<file path="config.mk">
export PLATFORM = asap7
export DESIGN_NAME = wb_arbiter_flat
export DESIGN_NICKNAME = d
export VERILOG_FILES = /design/src/rtl/wb_arbiter_if.sv /design/src/rtl/wb_arbiter.sv /design/src/flat_wrapper.sv
export SDC_FILE = /design/constraint.sdc
export NUM_CORES = 1
export LEC_CHECK = 0
export BUFFER_PORTS_ARGS = -buffer_cell BUFx3_ASAP7_75t_R
export CORE_ASPECT_RATIO = 1.75
export CORE_MARGIN = 1
export CORE_UTILIZATION = 48
export CORNER = TC
export DETAILED_ROUTE_END_ITERATION = 10
export PLACE_DENSITY_LB_ADDON = 0.15
export RECOVER_POWER = 25
export SYNTH_ARGS = -nofsm -noshare
export SYNTH_HDL_FRONTEND = slang
export SYNTH_SLANG_ARGS = --single-unit
</file>
<file path="constraint.sdc">
# times in ps, capacitances in fF
create_clock -name clk -period 420 [get_ports clk]
set_clock_uncertainty 5 [all_clocks]
set_input_delay 105 -clock clk [delete_from_list [all_inputs] [get_ports clk]]
set_output_delay 105 -clock clk [all_outputs]
set_load 10 [all_outputs]
</file>
<file path="src/rtl/wb_arbiter_if.sv">
`default_nettype none
// ============================================================================
// Module : wb_arbiter_if
// Brief  : Result-source handshake bundle and regfile write-port bundle
//          for the writeback arbiter.
// Rev    : 1.0
// ============================================================================
interface wb_arbiter_if #(
    parameter int S_WIDTH = 32,
    parameter int S_INDEX = 5,
    parameter int NUM_SRC = 4,
    parameter int S_TAG   = 6
);
    logic                       flush;
    logic [NUM_SRC-1:0]         src_valid;
    logic [NUM_SRC-1:0]         src_ready;
    logic [NUM_SRC*S_INDEX-1:0] src_dest;
    logic [NUM_SRC*S_WIDTH-1:0] src_data;
    logic [NUM_SRC*S_TAG-1:0]   src_tag;
    logic                       ld_a;
    logic                       ld_b;
    logic [S_INDEX-1:0]         dest_a;
    logic [S_INDEX-1:0]         dest_b;
    logic [S_WIDTH-1:0]         in_a;
    logic [S_WIDTH-1:0]         in_b;
    logic                       prefer_a;

    modport master (
        output flush, src_valid, src_dest, src_data, src_tag,
        input  src_ready, ld_a, ld_b, dest_a, dest_b, in_a, in_b, prefer_a
    );

    modport slave (
        input  flush, src_valid, src_dest, src_data, src_tag,
        output src_ready, ld_a, ld_b, dest_a, dest_b, in_a, in_b, prefer_a
    );
endinterface
`default_nettype wire

</file>
<file path="src/rtl/wb_arbiter.sv">
`default_nettype none
// ============================================================================
// Module : wb_arbiter
// Brief  : Round-robin writeback arbiter, up to two results per cycle into the
//          regfile's two write ports. Optional macro WB_DROP_R0_EN suppresses
//          writes to register 0.
// Rev    : 1.0
// ============================================================================
module wb_arbiter #(
    parameter int S_WIDTH = 32,
    parameter int S_INDEX = 5,
    parameter int NUM_SRC = 4,
    parameter int S_TAG   = 6
) (
    input  logic          clk,
    input  logic          rst,
    wb_arbiter_if.slave   bus
);
    localparam int               PTR_W  = (NUM_SRC > 1) ? $clog2(NUM_SRC) : 1;
    localparam logic [PTR_W:0]   C_NUM  = (PTR_W+1)'(NUM_SRC);
    localparam logic [PTR_W-1:0] C_LAST = PTR_W'(NUM_SRC - 1);

    logic [PTR_W-1:0]   r_rr_ptr;
    logic               r_ld_a, r_ld_b, r_prefer;
    logic [S_INDEX-1:0] r_dest_a, r_dest_b;
    logic [S_WIDTH-1:0] r_in_a, r_in_b;

    logic [NUM_SRC-1:0] w_ready;
    logic               w_has_a, w_has_b;
    logic [PTR_W-1:0]   w_idx_a, w_idx_b, w_last, w_next_ptr;
    logic [PTR_W:0]     w_pos;
    logic [S_INDEX-1:0] w_dest_a, w_dest_b;
    logic [S_WIDTH-1:0] w_data_a, w_data_b;
    logic [S_TAG-1:0]   w_tag_a, w_tag_b, w_diff;
    logic               w_young, w_wr_a, w_wr_b, w_prefer;

    // Scan from the round-robin pointer; first two valid sources win A then B.
    always_comb begin
        w_ready = '0;
        w_has_a = 1'b0;
        w_has_b = 1'b0;
        w_idx_a = '0;
        w_idx_b = '0;
        w_pos   = '0;
        if (!(rst || bus.flush)) begin
            for (int k = 0; k < NUM_SRC; k++) begin
                w_pos = {1'b0, r_rr_ptr} + (PTR_W+1)'(k);
                if (w_pos >= C_NUM) begin
                    w_pos = w_pos - C_NUM;
                end
                if (bus.src_valid[w_pos[PTR_W-1:0]] && !w_has_b) begin
                    if (!w_has_a) begin
                        w_has_a = 1'b1;
                        w_idx_a = w_pos[PTR_W-1:0];
                    end else begin
                        w_has_b = 1'b1;
                        w_idx_b = w_pos[PTR_W-1:0];
                    end
                    w_ready[w_pos[PTR_W-1:0]] = 1'b1;
                end
            end
        end
    end

    assign w_dest_a = bus.src_dest[w_idx_a*S_INDEX +: S_INDEX];
    assign w_dest_b = bus.src_dest[w_idx_b*S_INDEX +: S_INDEX];
    assign w_data_a = bus.src_data[w_idx_a*S_WIDTH +: S_WIDTH];
    assign w_data_b = bus.src_data[w_idx_b*S_WIDTH +: S_WIDTH];
    assign w_tag_a  = bus.src_tag[w_idx_a*S_TAG +: S_TAG];
    assign w_tag_b  = bus.src_tag[w_idx_b*S_TAG +: S_TAG];

    // Wrapping tag compare: A is younger when A-B is a small positive distance.
    assign w_diff  = w_tag_a - w_tag_b;
    assign w_young = (w_diff != '0) && !w_diff[S_TAG-1];

`ifdef WB_DROP_R0_EN
    assign w_wr_a = w_has_a && (w_dest_a != '0);
    assign w_wr_b = w_has_b && (w_dest_b != '0);
`else
    assign w_wr_a = w_has_a;
    assign w_wr_b = w_has_b;
`endif

    assign w_prefer   = w_wr_a && w_wr_b && w_young;
    assign w_last     = w_has_b ? w_idx_b : w_idx_a;
    assign w_next_ptr = (w_last == C_LAST) ? '0 : w_last + 1'b1;

    always_ff @(posedge clk) begin
        if (rst) begin
            r_ld_a   <= 1'b0;
            r_ld_b   <= 1'b0;
            r_prefer <= 1'b0;
            r_dest_a <= '0;
            r_dest_b <= '0;
            r_in_a   <= '0;
            r_in_b   <= '0;
            r_rr_ptr <= '0;
        end else begin
            r_ld_a   <= w_wr_a;
            r_ld_b   <= w_wr_b;
            r_prefer <= w_prefer;
            if (w_has_a) begin
                r_dest_a <= w_dest_a;
                r_in_a   <= w_data_a;
                r_rr_ptr <= w_next_ptr;
            end
            if (w_has_b) begin
                r_dest_b <= w_dest_b;
                r_in_b   <= w_data_b;
            end
        end
    end

    assign bus.src_ready = w_ready;
    assign bus.ld_a      = r_ld_a;
    assign bus.ld_b      = r_ld_b;
    assign bus.dest_a    = r_dest_a;
    assign bus.dest_b    = r_dest_b;
    assign bus.in_a      = r_in_a;
    assign bus.in_b      = r_in_b;
    assign bus.prefer_a  = r_prefer;
endmodule
`default_nettype wire

</file>
<file path="src/flat_wrapper.sv">
// flat-port wrapper written by rule: the top's interface ports become plain ports
module wb_arbiter_flat 
#(
    parameter int S_WIDTH = 32,
    parameter int S_INDEX = 5,
    parameter int NUM_SRC = 4,
    parameter int S_TAG   = 6
)
  (clk, rst, bus_flush, bus_src_valid, bus_src_dest, bus_src_data, bus_src_tag, bus_src_ready, bus_ld_a, bus_ld_b, bus_dest_a, bus_dest_b, bus_in_a, bus_in_b, bus_prefer_a);
  wb_arbiter_if #(.S_WIDTH(S_WIDTH), .S_INDEX(S_INDEX), .NUM_SRC(NUM_SRC), .S_TAG(S_TAG)) bus_i ();
  input  logic clk;
  input  logic rst;
  input wire logic [$bits(bus_i.flush)-1:0] bus_flush;
  input wire logic [$bits(bus_i.src_valid)-1:0] bus_src_valid;
  input wire logic [$bits(bus_i.src_dest)-1:0] bus_src_dest;
  input wire logic [$bits(bus_i.src_data)-1:0] bus_src_data;
  input wire logic [$bits(bus_i.src_tag)-1:0] bus_src_tag;
  output wire logic [$bits(bus_i.src_ready)-1:0] bus_src_ready;
  output wire logic [$bits(bus_i.ld_a)-1:0] bus_ld_a;
  output wire logic [$bits(bus_i.ld_b)-1:0] bus_ld_b;
  output wire logic [$bits(bus_i.dest_a)-1:0] bus_dest_a;
  output wire logic [$bits(bus_i.dest_b)-1:0] bus_dest_b;
  output wire logic [$bits(bus_i.in_a)-1:0] bus_in_a;
  output wire logic [$bits(bus_i.in_b)-1:0] bus_in_b;
  output wire logic [$bits(bus_i.prefer_a)-1:0] bus_prefer_a;
  assign bus_i.flush = bus_flush;
  assign bus_i.src_valid = bus_src_valid;
  assign bus_i.src_dest = bus_src_dest;
  assign bus_i.src_data = bus_src_data;
  assign bus_i.src_tag = bus_src_tag;
  assign bus_src_ready = bus_i.src_ready;
  assign bus_ld_a = bus_i.ld_a;
  assign bus_ld_b = bus_i.ld_b;
  assign bus_dest_a = bus_i.dest_a;
  assign bus_dest_b = bus_i.dest_b;
  assign bus_in_a = bus_i.in_a;
  assign bus_in_b = bus_i.in_b;
  assign bus_prefer_a = bus_i.prefer_a;
  wb_arbiter #(.S_WIDTH(S_WIDTH), .S_INDEX(S_INDEX), .NUM_SRC(NUM_SRC), .S_TAG(S_TAG)) u_core (.clk(clk), .rst(rst), .bus(bus_i));
endmodule
</file>
==> results of run 1 <==
## kinds of logic after synthesis
kind of cell | Yosys count
flip-flops | 79
buffers and inverters | 210
AND/OR/NAND/NOR | 295
AO/OA/AOI/OAI | 365
adder cells (fa/ha/maj) | 4
XOR/XNOR | 6
## what timing repair did
action	CTS	global route
setup endpoints to repair	0	5
hold endpoints to repair	0	0
resized for setup	0	3
hold buffers	0	0
## stage by stage
stage	total power (W)	util, %
floorplan	0.000605	-
global placement	0.000727	61.8
detailed placement	0.000729	61.8
CTS	0.000910	62.9
global route	0.000929	62.7
finish	0.000904	62.7
## how the worst max path moves through the flow
stage                                         start                        endpoint  depth (start not counted)
floorplan                          bus_src_valid[0]  u_core.bus.prefer_a$_SDFF_PP0_                         12
detailed placement                 bus_src_valid[3]  u_core.bus.prefer_a$_SDFF_PP0_                         12
CTS                                bus_src_valid[3]                bus_src_ready[0]                          9
finish                             bus_src_valid[3]                bus_src_ready[0]                          9
global placement                   bus_src_valid[3]  u_core.bus.prefer_a$_SDFF_PP0_                         12
global route        u_core.r_rr_ptr[1]$_SDFFE_PP0P_  u_core.bus.prefer_a$_SDFF_PP0_                         12
## worst register-to-register path: stages (launching register included)
cell and delay (ps):
DFFHQNx1 57, BUFx6f 30, INVx4 24, AO21x2 34, AO221x2 56, BUFx3 31, BUFx6f 30, OA211x2 89
AO21x1 26, OAI21x1 13
## cell usage after synthesis, types with 13 or more instances
library cell	count
AO21x1	103
NOR2x1	13
AND3x1	52
NAND2x1	88
OAI21x1	71
BUFx2	71
DFFHQNx1	79
OR2x2	45
OAI22x1	34
INVx1	119
OA211x2	73
AOI21x1	38
AO221x1	14
OR3x1	41
OA21x2	15
AND2x2	36
## cell type report
cell class              instances  area, um^2
well taps                     144        4.20
multi-input cells             670        69.8
fillers                      1340        80.6
repair buffers                344        30.9
clock buffers                  14        2.23
inverters                     121        5.37
clock inverters                 2       0.146
flip-flops and latches         79        23.1
## layer usage
layer | vias to the layer above | track usage, % | wire, um
M4 | 171 | 3.15 | 282
M6 | 0 | 0 | 0
M1 | 3856 | - | -
M2 | 5263 | 26.2 | 1020
M3 | 706 | 29.9 | 1640
M5 | 0 | 5.07 | 190
M7 | - | 0 | 0
## flip-flops by register name, summed over array words and instances (netlist names)
name and cells:
u_core.bus.dest_a 5, u_core.bus.dest_b 5, u_core.bus.in_a 32, u_core.bus.in_b 32, u_core.bus.ld_a 1, u_core.bus.ld_b 1, u_core.bus.prefer_a 1, u_core.r_rr_ptr 2
## cells in the final DEF, fill, tap and decap left out, types with 7 or more instances in the layout
cell | Yosys | final
BUFx3 | 10 | 285
INVx1 | 119 | 118
AO21x1 | 103 | 102
NAND2x1 | 88 | 88
DFFHQNx1 | 79 | 78
OA211x2 | 73 | 73
OAI21x1 | 71 | 71
AND3x1 | 52 | 52
OR2x2 | 45 | 45
OR3x1 | 41 | 41
AOI21x1 | 38 | 38
BUFx2 | 71 | 37
AND2x2 | 36 | 36
OAI22x1 | 34 | 34
BUFx6f | 4 | 20
OA21x2 | 15 | 15
NOR2x1 | 13 | 13
AO221x1 | 14 | 13
AND4x1 | 10 | 10
BUFx4 | 0 | 9
OR4x1 | 7 | 7
## report_power, final
part	total [W]	switching [W]	internal [W]
sequential	0.000270	0.0000151	0.000255
combinational	0.000446	0.000253	0.000192
clock	0.000189	0.0000827	0.000106
total	0.000904	0.000351	0.000553
==> results.md, run 1 <==
* DP Area at approximately 130 um^2
* Post-synthesis xor/xnor area fraction at 0.913%
* Final setup vio count at 0
* Synth-to-layout area growth at 28.7%
* Yosys warns at 1
* Worst EP required at about 310 ps
* Main combinational cell family by area after synthesis: compound AO/OA/AOI/OAI gates
* WL/cell at 2.28 um
* Buffer count from post-CTS setup fixing at 0
* Via Count at 9,996
* Setup crit end kind: output port
* Routability Congestion at ~0.57
* Synth top area cells: DFFHQNx1 22%, AO21x1 8.6%, OA211x2 8.1%
* Largest net degree at the start of global routing at 55
* Die width at roughly 13 um
* Chip height at 21.6 um
* Design area at about 140 um^2
* Final Hold Slack at roughly 47 ps
* Gate Count Post-Synth at between 900 and 1,000
* Initial core utilization at ~49%
* Max incr delay on CP at approximately 36 ps
* Mapped cell area at 105 um^2
* First-pass GRT wire length at ~4800 um
* Worst slew pin tran at approximately 120 ps
* Top FF cell, synth: DFFHQNx1
* Relative slew slack at between 60% and 70%
* Buffers on Ports at around 260
* VDD IR max at around 3.7 mV
* CP cell instances: BUFx3 > INVx2 > BUFx3 > BUFx6f > BUFx3 > OA21x2 > OR4x1 > AND4x1 > BUFx4f
* Grt total ovfl at 0
* DIE AREA at ~290 um^2
* Clk sinks at 79
* Pre-CTS setup slack at -46.3 ps
* FF-to-FF End: u_core.bus.in_a[12]$_SDFFE_PP0P_
* Finished Layout Cells at between 1,000 and 1,500
* Reg2reg start: u_core.r_rr_ptr[1]$_SDFFE_PP0P_
* Synth unique cells at 39
* Setup_tns at 0 ps
* PwrDens at 6670 nW/um^2
* Final #Nets at 1,404
* CORE AREA at roughly 220 um^2
* Buf+Inv Stages, Crit Path at 6
* #FFs+latches synth at 79
* Total wire length at 3140 um
* Async set or reset register ratio after synthesis at 0%
* Adder-Cell Fraction of Synth Area at 0.498%
* H-tree Lvls at 3
* Vias per cell at 7.28
* Synth area leader: DFFHQNx1
* Pre-antenna DRT Iters at 4
* Worst Setup Slack, final at between 9 and 10 ps
* Most frequent CP cell: BUFx3
* Post-synthesis compound-gate area fraction at just under 40%
* Total CTS buffers at 9
* CTS tree: done
* GRT Total Usage at roughly an eighth
* DR DRC count at 0
* Hold Crit Class: flop to flop
* Ant. Diodes at 0
* Vias in the first global route at slightly below 10,000
* Row count at 72
* Number of I/O pins at 260
* Post-synthesis simple-gate area fraction at between 20% and 30%
* Sequential cell area fraction in the yosys report at 21.9%
* Reg2reg setup slack at 10 ps
* Minimum clock period at 410 ps
* Hold Path Depth at 1
* Top cell type's share of synthesized area at a little over a fifth
* LEAKAGE at approximately 130 nW
* Startpoint Class: primary input
* Final Hold Fails at 0
* Fmax at about 2400 MHz
* Unrepaired setup endpoints after global routing: yes
* CP max-delay cell: OR4x1
* Hold path endpoint: u_core.bus.in_b[13]$_SDFFE_PP0P_
* Critical path class: primary input to output port
* Root buf cell: BUFx4
* Post-route ant nets at 0
* Delay-heaviest family, CP: buffers and inverters
* Fraction of layout instances using a drive strength above 1 at between 40% and 50%
* Fin crit share at between 90% and 100%
* Reg2Reg Depth at 9
* Max clock buf depth at 2
* DP Cell Count at about 1,400
* Clock network latency to the later pin of the worst-skew pair at 65 ps
* Clock-pin slew on the worst setup and hold paths at roughly 26 ps
* Worst Hold Launch: u_core.bus.in_b[13]$_SDFFE_PP0P_
* Crit Path Max Fanout at 4
* Outcome: finished, final reports clean
* 1st-iter DRT viols at 140
* Detail Placement HPWL at around 2400 um
* # Max-Cap Violations at 0
* Synthesized Nets at 1,138
* Final Max Tran Viols at 0
* Syn avg cell area at about 0.11 um^2
* Critical path data arrival time at roughly 300 ps
Note: power is estimated with default switching activity, not from simulation.
==> run 2, diff against run 1 <==
Settings changed: ABC_AREA set to 1.
==> results.md, run 2 <==
* Clock-pin slew on the worst setup and hold paths at 26 ps (about the same)
* GRT Total Usage at 15.2% (was 13.3%)
* Die width at 12.9 um (was 13.2 um)
* H-tree Lvls at 3 (unchanged)
* Vias in the first global route at 9,802 (was 9,649)
* Largest net degree at the start of global routing at 47 (was 55)
* Final #Nets at 1,458 (was 1,404)
* Final Hold Fails at 0 (unchanged)
* Multi-input logic area at 67.8 um^2 (was 69.8 um^2)
* Commonest cells after routing, fill and taps aside: 325 x BUFx3, 176 x AO21x1, 100 x INVx1 (was 285 x BUFx3, 118 x INVx1, 102 x AO21x1)
* Worst Setup EP: bus_src_ready[3] (was bus_src_ready[0])
* Top FF cell, synth: DFFHQNx1 (unchanged)
* Synth top area cells: DFFHQNx1 23%, AO21x1 15%, AND2x2 8.2% (was DFFHQNx1 22%, AO21x1 8.6%, OA211x2 8.1%)
* Worst Setup Slack, final at -82.6 ps (was 9.63 ps)
* Crit Path Max Fanout at 7 (was 4)
* Initial core utilization at 48.9% (was 48.7%)
* DR DRC count at 0 (unchanged)
* Delay-heaviest family, CP: buffers and inverters (unchanged)
* Synth unique cells at 34 (was 39)
* Setup crit end kind: output port (unchanged)
* LEAKAGE at 163 nW (was 128 nW)
* Chip height at 21.1 um (was 21.6 um)
* Outcome: finished with violations (was finished, final reports clean)
* Max clock buf depth at 2 (unchanged)
* CORE AREA at 205 um^2 (was 216 um^2)
* # fillers at 1,153 (was 1,340)
* Async set or reset register ratio after synthesis at 0% (unchanged)
* Setup_tns at -4157 ps (was 0 ps)
* Worst EP required at 310 ps (about the same)
* Flop pwr share at 15.2% (was 29.8%)
* Synth-to-layout area growth at 47.5% (was 28.7%)
* Most frequent cell after synthesis: AO21x1 (was INVx1)
* CP cell instances: BUFx6f > BUFx3 > BUFx3 > NOR2x2 > OAI21x1 > NAND2x2 > NAND2x2 > BUFx3 > AO32x1 > AO21x1 > AND2x2 > BUFx6f (was BUFx3 > INVx2 > BUFx3 > BUFx6f > BUFx3 > OA21x2 > OR4x1 > AND4x1 > BUFx4f)
* Synth area leader: DFFHQNx1 (unchanged)
* Register area at 23.1 um^2 (unchanged)
* Gate Count Post-Synth at 916 (was 959)
* Critical path class: flop to output port (was primary input to output port)
* Unrepaired setup endpoints after global routing: yes (unchanged)
* Final Max Tran Viols at 0 (unchanged)
* Total CTS buffers at 9 (unchanged)
* Failing checks: setup timing
* Startpoint Class: flop (was primary input)
* Int Pwr at 0.00147 W (was 0.000553 W)
* Net Sw Frac at 46.2% (was 38.8%)
* Fraction of layout instances using a drive strength above 1 at 49.1% (was 45.2%)
* VDD IR max at 9.58 mV (was 3.70 mV)
* Sequential cell area fraction in the yosys report at 23.0% (was 21.9%)
* Post-route ant nets at 0 (unchanged)
* Design area at 148 um^2 (was 136 um^2)
* Clk network pwr share at 8.2% (was 20.9%)
* Vias per cell at 7.34 (was 7.28)
* Syn avg cell area at 0.110 um^2 (about the same)
* CTS tree: done (unchanged)
* Max incr delay on CP at 66 ps (was 36 ps)
* Commonest non-fill, non-tap cell in the layout: BUFx3 (unchanged)
* Worst setup path start: u_core.r_rr_ptr[0]$_SDFFE_PP0P_ (was bus_src_valid[3])
* Worst slew pin tran at 86.9 ps (was 122 ps)
* Routability Congestion at 0.580 (was 0.575)
* CP max-delay cell: DFFHQNx1 (was OR4x1)
* Top cells by count, synth: 176 x AO21x1, 106 x INVx1, 94 x AND2x2, 79 x DFFHQNx1, 67 x AO32x1 (was 119 x INVx1, 103 x AO21x1, 88 x NAND2x1, 79 x DFFHQNx1, 73 x OA211x2)
* Row count at 70 (was 72)
* Combinational share of power at 76.7% (was 49.3%)
* Root buf cell: BUFx4 (unchanged)
* Reg2Reg Depth at 21 (was 9)
* Critical path data arrival time at 393 ps (was 300 ps)
* Hold Crit Class: flop to flop (unchanged)
* Stages on the worst setup path at 12 (was 9)
* Buffers on Ports at 259 (unchanged)
* DIE AREA at 273 um^2 (was 285 um^2)
* Switch Pwr at 0.00126 W (was 0.000351 W)
* Pre-antenna DRT Iters at 4 (unchanged)
* Detail Placement HPWL at 2420 um (was 2400 um)
* Via Count at 10,500 (was 9,996)
* Grt total ovfl at 0 (unchanged)
* DP Area at 131 um^2 (was 134 um^2)
* Buf+Inv Stages, Crit Path at 5 (was 6)
* PwrDens at 18,400 nW/um^2 (was 6670 nW/um^2)
* # Max-Cap Violations at 0 (unchanged)
* Minimum clock period at 503 ps (was 410 ps)
* Clk sinks at 79 (unchanged)
* Most frequent CP cell: BUFx3 (unchanged)
* Reg2reg start: u_core.r_rr_ptr[0]$_SDFFE_PP0P_ (was u_core.r_rr_ptr[1]$_SDFFE_PP0P_)
* Fmax at 1990 MHz (was 2440 MHz)
* Ant. Diodes at 0 (unchanged)
* #FFs+latches synth at 79 (unchanged)
* 1st-iter DRT viols at 137 (was 140)
* Relative slew slack at 72.9% (was 62.0%)
* Mapped cell area at 100 um^2 (was 105 um^2)
* FF-to-FF End: u_core.bus.prefer_a$_SDFF_PP0_ (was u_core.bus.in_a[12]$_SDFFE_PP0P_)
* Cts hold-fix bufs at 0 (unchanged)
* WL/cell at 2.46 um (was 2.28 um)
* Total wire length at 3500 um (was 3140 um)
* Top cell type's share of synthesized area at 23.0% (was 21.9%)
* Fin util at 72.1% (was 62.7%)
* Yosys warns at 1 (unchanged)
* Final setup vio count at 81 (was 0)
* Synthesized Nets at 1,095 (was 1,138)
* Fin crit share at 120% (was 97.7%)
* Reg2reg setup slack at -81 ps (was 10 ps)
* First-pass GRT wire length at 5200 um (was 4810 um)
* Number of I/O pins at 260 (unchanged)
* Clock network latency to the later pin of the worst-skew pair at 64 ps (was 65 ps)
[run 2: worst min-delay path by stage]
stage / from / to / slack (ps) / depth (start not counted)
3_3_place_gp: u_core.bus.in_b[19]$_SDFFE_PP0P_ / u_core.bus.in_b[19]$_SDFFE_PP0P_ / 58 / 2
4_1_cts: u_core.bus.dest_b[1]$_SDFFE_PP0P_ / u_core.bus.dest_b[1]$_SDFFE_PP0P_ / 58 / 2
2_1_floorplan: u_core.r_rr_ptr[1]$_SDFFE_PP0P_ / u_core.r_rr_ptr[1]$_SDFFE_PP0P_ / 102 / 3
5_1_grt: u_core.bus.in_b[8]$_SDFFE_PP0P_ / u_core.bus.in_b[8]$_SDFFE_PP0P_ / 60 / 2
6_report: u_core.bus.in_b[13]$_SDFFE_PP0P_ / u_core.bus.in_b[13]$_SDFFE_PP0P_ / 57 / 2
3_5_place_dp: u_core.bus.dest_b[1]$_SDFFE_PP0P_ / u_core.bus.dest_b[1]$_SDFFE_PP0P_ / 58 / 2
[run 2: area by class of cell]
type / instances / area share (%)
multi-input combinational: 652 / 45.8
timing repair buffer: 426 / 30.5
sequential: 79 / 15.6
clock buffer: 16 / 1.94
inverter: 111 / 3.47
tap: 140 / 2.76
[run 2: power groups by stage]
stage	Combinational, W	Sequential, W	Clock, W
after global routing	0.00215	0.000417	0.000228
final	0.00209	0.000413	0.000223
after detailed placement	0.00177	0.000424	0
after floorplan	0.00136	0.000420	0
after CTS	0.00205	0.000413	0.000222
after global placement	0.00176	0.000423	0
[run 2: logic make-up (layout without fill, tap and decap cells)]
logic type | count (synthesis) | after routing | share of synthesized area, %
fa+ha+maj | 1 | 1 | 0.131
simple gates | 263 | 263 | 24.5
compound gates | 385 | 385 | 40.4
buf+inv | 185 | 553 | 11.5
flops | 79 | 79 | 23.0
xor+xnor | 3 | 3 | 0.494
[run 2: metrics by stage]
step | power [W] | hold slack (ps) | cells | setup slack, ps
CTS | 0.00268 | 58.0 | 1415 | -79.0
detailed placement | 0.00219 | 58.3 | 1335 | -90.7
global route | 0.00279 | 59.7 | 1424 | -94.5
global placement | 0.00218 | 57.8 | 1335 | -85.5
floorplan | 0.00178 | 102 | 916 | -61.2
finish | 0.00273 | 57.5 | 1424 | -82.6
[run 2: worst reg2reg max path, stage by stage (launching register included)]
cell and delay (ps):
DFFHQNx1 66, BUFx6f 30, BUFx3 25, BUFx3 20, NOR2x2 14, OAI21x1 17, NAND2x2 24, BUFx6f 24
NOR2x2 13, OAI21x1 24, NOR3x2 19, OAI21x1 26, BUFx6f 29, OAI21x1 14, NOR2x1 18, NOR2x1 16
NAND2x1 19, AOI21x1 20, BUFx3 23, AOI21x1 14, OAI21x1 19, NOR2x2 11
[run 2: timing repair]
item | CTS | global route
setup buffers | 40 | 20
gates cloned | 24 | 2
pin swaps | 71 | 73
setup endpoints to repair | 81 | 81
resized for setup | 133 | 50
[run 2: layer usage]
| metal | part of all wire (%) | vias up | track usage [%] | wire (um) |
|---|---|---|---|---|
| M1 | - | 3885 | - | - |
| M2 | 29 | 5506 | 28.5 | 1020 |
| M3 | 53 | 865 | 33.8 | 1840 |
| M4 | 11 | 194 | 3.87 | 401 |
| M5 | 6.8 | 0 | 6.86 | 238 |
| M6 | 0 | 0 | 0 | 0 |
| M7 | 0 | - | 0 | 0 |
==> run 3, diff against run 2 <==
--- a/config.mk
+++ b/config.mk
@@ -10,5 +10,5 @@
 export CORE_ASPECT_RATIO = 1.75
 export CORE_MARGIN = 1
-export CORE_UTILIZATION = 48
+export CORE_UTILIZATION = 50
 export CORNER = TC
 export DETAILED_ROUTE_END_ITERATION = 10
==> constraint.sdc (replaced) <==
# times in ps, capacitances in fF
create_clock -name clk -period 620 [get_ports clk]
set_clock_uncertainty 5 [all_clocks]
set_input_delay 155 -clock clk [delete_from_list [all_inputs] [get_ports clk]]
set_output_delay 155 -clock clk [all_outputs]
set_load 1 [all_outputs]
==> results.md, run 3 (synthesis gave the netlist of run 2 again) <==
* Fmax at roughly 1700 MHz
* Worst slew pin tran at 186 ps (was 86.9 ps)
* Synth-to-layout area growth at 24.0% (was 47.5%)
* # fillers at 1,254 (was 1,153)
* Final Max Tran Viols at 0 (unchanged)
* Worst Setup Slack, final at 34.4 ps (was -82.6 ps)
* Chip height at 20.7 um (was 21.1 um)
* Number of I/O pins at 260 (unchanged)
* Root buf cell: BUFx4 (unchanged)
* First-pass GRT wire length at 4520 um (was 5200 um)
* Post-route ant nets at 0 (unchanged)
* Pre-antenna DRT Iters at 5 (was 4)
* Ant. Diodes at 0 (unchanged)
* Commonest non-fill, non-tap cell in the layout: BUFx3 (unchanged)
* Worst EP required at 460 ps (was 310 ps)
* Critical path data arrival time at 426 ps (was 393 ps)
* Startpoint Class: flop (unchanged)
* Clock-pin slew on the worst setup and hold paths at 25 ps (was 26 ps)
* Final Hold Fails at 0 (unchanged)
* Clk sinks at 79 (unchanged)
* Crit Path Max Fanout at 11 (was 7)
* Power, Total at 0.00124 W (was 0.00273 W)
* Hold Path Depth at 2 (unchanged)
* DIE AREA at 264 um^2 (was 273 um^2)
* Fin util at 62.8% (was 72.1%)
* FF-to-FF End: u_core.bus.in_a[6]$_SDFFE_PP0P_ (was u_core.bus.prefer_a$_SDFF_PP0_)
* GRT Total Usage at 13.4% (was 15.2%)
* Total CTS buffers at 9 (unchanged)
* Total wire length at 2950 um (was 3500 um)
* Vias per cell at 7.32 (was 7.34)
* Row count at 69 (was 70)
* Fin crit share at ~94%
* Detail Placement HPWL at 2190 um (was 2420 um)
* Buffers on Ports at 259 (unchanged)
* VDD IR max at 3.96 mV (was 9.58 mV)
* Vias in the first global route at 8,917 (was 9,802)
* Initial core utilization at 50.6% (was 48.9%)
* # Max-Cap Violations at 0 (unchanged)
* DP Area at 123 um^2 (was 131 um^2)
* Grt total ovfl at 0 (unchanged)
* Setup_tns at 0 ps (was -4157 ps)
* Pre-CTS setup slack at 24.8 ps (was -90.7 ps)
* Commonest cells after routing, fill and taps aside: 239 x BUFx3, 176 x AO21x1, 105 x INVx1 (was 325 x BUFx3, 176 x AO21x1, 100 x INVx1)
* Final setup vio count at 0 (was 81)
* Final #Nets at 1,319 (was 1,458)
* H-tree Lvls at 3 (unchanged)
* CORE AREA at 198 um^2 (was 205 um^2)
* Unrepaired setup endpoints after global routing: no (was yes)
* Reg2Reg Depth at 13 (was 21)
* Reg2reg start: u_core.r_rr_ptr[1]$_SDFFE_PP0P_ (was u_core.r_rr_ptr[0]$_SDFFE_PP0P_)
* Design area at 124 um^2 (was 148 um^2)
* Hold Crit Class: flop to flop (unchanged)
* Outcome: finished, final reports clean (was finished with violations)
* Fraction of layout instances using a drive strength above 1 at 41.0% (was 49.1%)
* PwrDens at 9970 nW/um^2 (was 18,400 nW/um^2)
* CTS tree: done (unchanged)
* Minimum clock period at around 590 ps
* LEAKAGE at 116 nW (was 163 nW)
* Setup crit end kind: output port (unchanged)
* WL/cell at 2.30 um (was 2.46 um)
* Via Count at 9,380 (was 10,500)
* Reg2reg setup slack at 72 ps (was -81 ps)
* Largest net degree at the start of global routing at 73 (was 47)
* Cts hold-fix bufs at 0 (unchanged)
* Hold path endpoint: u_core.bus.in_b[13]$_SDFFE_PP0P_ (unchanged)
* DR DRC count at 0 (unchanged)
* Clock network latency to the later pin of the worst-skew pair at 65 ps (was 64 ps)
* Max clock buf depth at 2 (unchanged)
* Routability Congestion at 0.568 (was 0.580)
* Die width at 12.7 um (was 12.9 um)
* Worst Hold Launch: u_core.bus.in_b[13]$_SDFFE_PP0P_ (unchanged)
* 1st-iter DRT viols at 128 (was 137)
* Relative slew slack at 41.7% (was 72.9%)
* Critical path class: flop to output port (unchanged)
==> run 3: changes by cell type in the layout (fill, tap and decap cells not counted), sizes merged <==
cell / change
BUF: -142
INV: +2
==> run 3: power by group <==
part           switching (W)  total (W)  leakage (nW)  internal [W]
Clock              0.0000550  0.0000980          1.94     0.0000430
Combinational       0.000472   0.000861          95.8      0.000389
Sequential         0.0000197   0.000281          17.8      0.000262
==> run 3: what timing repair did <==
| action | CTS | global route |
|---|---|---|
| setup endpoints to repair | 0 | 1 |
| gates resized for setup | 0 | 1 |
| setup buffers | 0 | 0 |
| endpoints found under the hold margin | 0 | 0 |
==> run 3: worst max-delay path by stage <==
stage	startpoint	to	slack (ps)	cells after the start
2_1_floorplan	bus_src_valid[0]	u_core.bus.prefer_a$_SDFF_PP0_	78	20
3_3_place_gp	bus_src_valid[2]	u_core.bus.prefer_a$_SDFF_PP0_	35	18
3_5_place_dp	bus_src_valid[2]	u_core.bus.prefer_a$_SDFF_PP0_	25	18
4_1_cts	u_core.r_rr_ptr[0]$_SDFFE_PP0P_	bus_src_ready[0]	13	10
5_1_grt	u_core.r_rr_ptr[0]$_SDFFE_PP0P_	bus_src_ready[0]	16	10
6_report	u_core.r_rr_ptr[0]$_SDFFE_PP0P_	bus_src_ready[0]	34	10
==> run 3: critical path, cell delays in order (launching register included) <==
cell and delay (ps):
DFFHQNx2 92, INVx4 34, NAND2x1 20, AOI21x1 23
NOR2x2 33, MAJx2 47, NAND2x1 15, INVx1 21
AO221x1 34, AND2x2 20, BUFx3 17
==> run 3: area by class of cell <==
cell class / count / area, um^2 / area share [%]
Clock buffer: 13 / 1.47 / 1.18
Tap cell: 138 / 4.02 / 3.23
Timing Repair Buffer: 287 / 25.0 / 20.1
Multi-Input combinational cell: 652 / 65.8 / 52.8
Clock inverter: 2 / 0.146 / 0.117
Sequential cell: 79 / 23.1 / 18.5
Inverter: 111 / 5.00 / 4.02
==> run 3: through the flow <==
stage,hold slack (ps),instances
after floorplan,60.3,916
after global placement,57.8,1267
after detailed placement,58.4,1267
after CTS,58.3,1282
after global routing,58.7,1282
final,57.5,1282
==> run 3: per-layer routing <==
layer | GRT usage (%) | routed length, um | vias up
M4 | 3.12 | 282 | 174
M2 | 26.4 | 920 | 4952
M3 | 29.6 | 1560 | 645
M6 | 0 | 0 | 0
M5 | 5.72 | 187 | 0
M7 | 0 | 0 | -
M1 | - | - | 3609
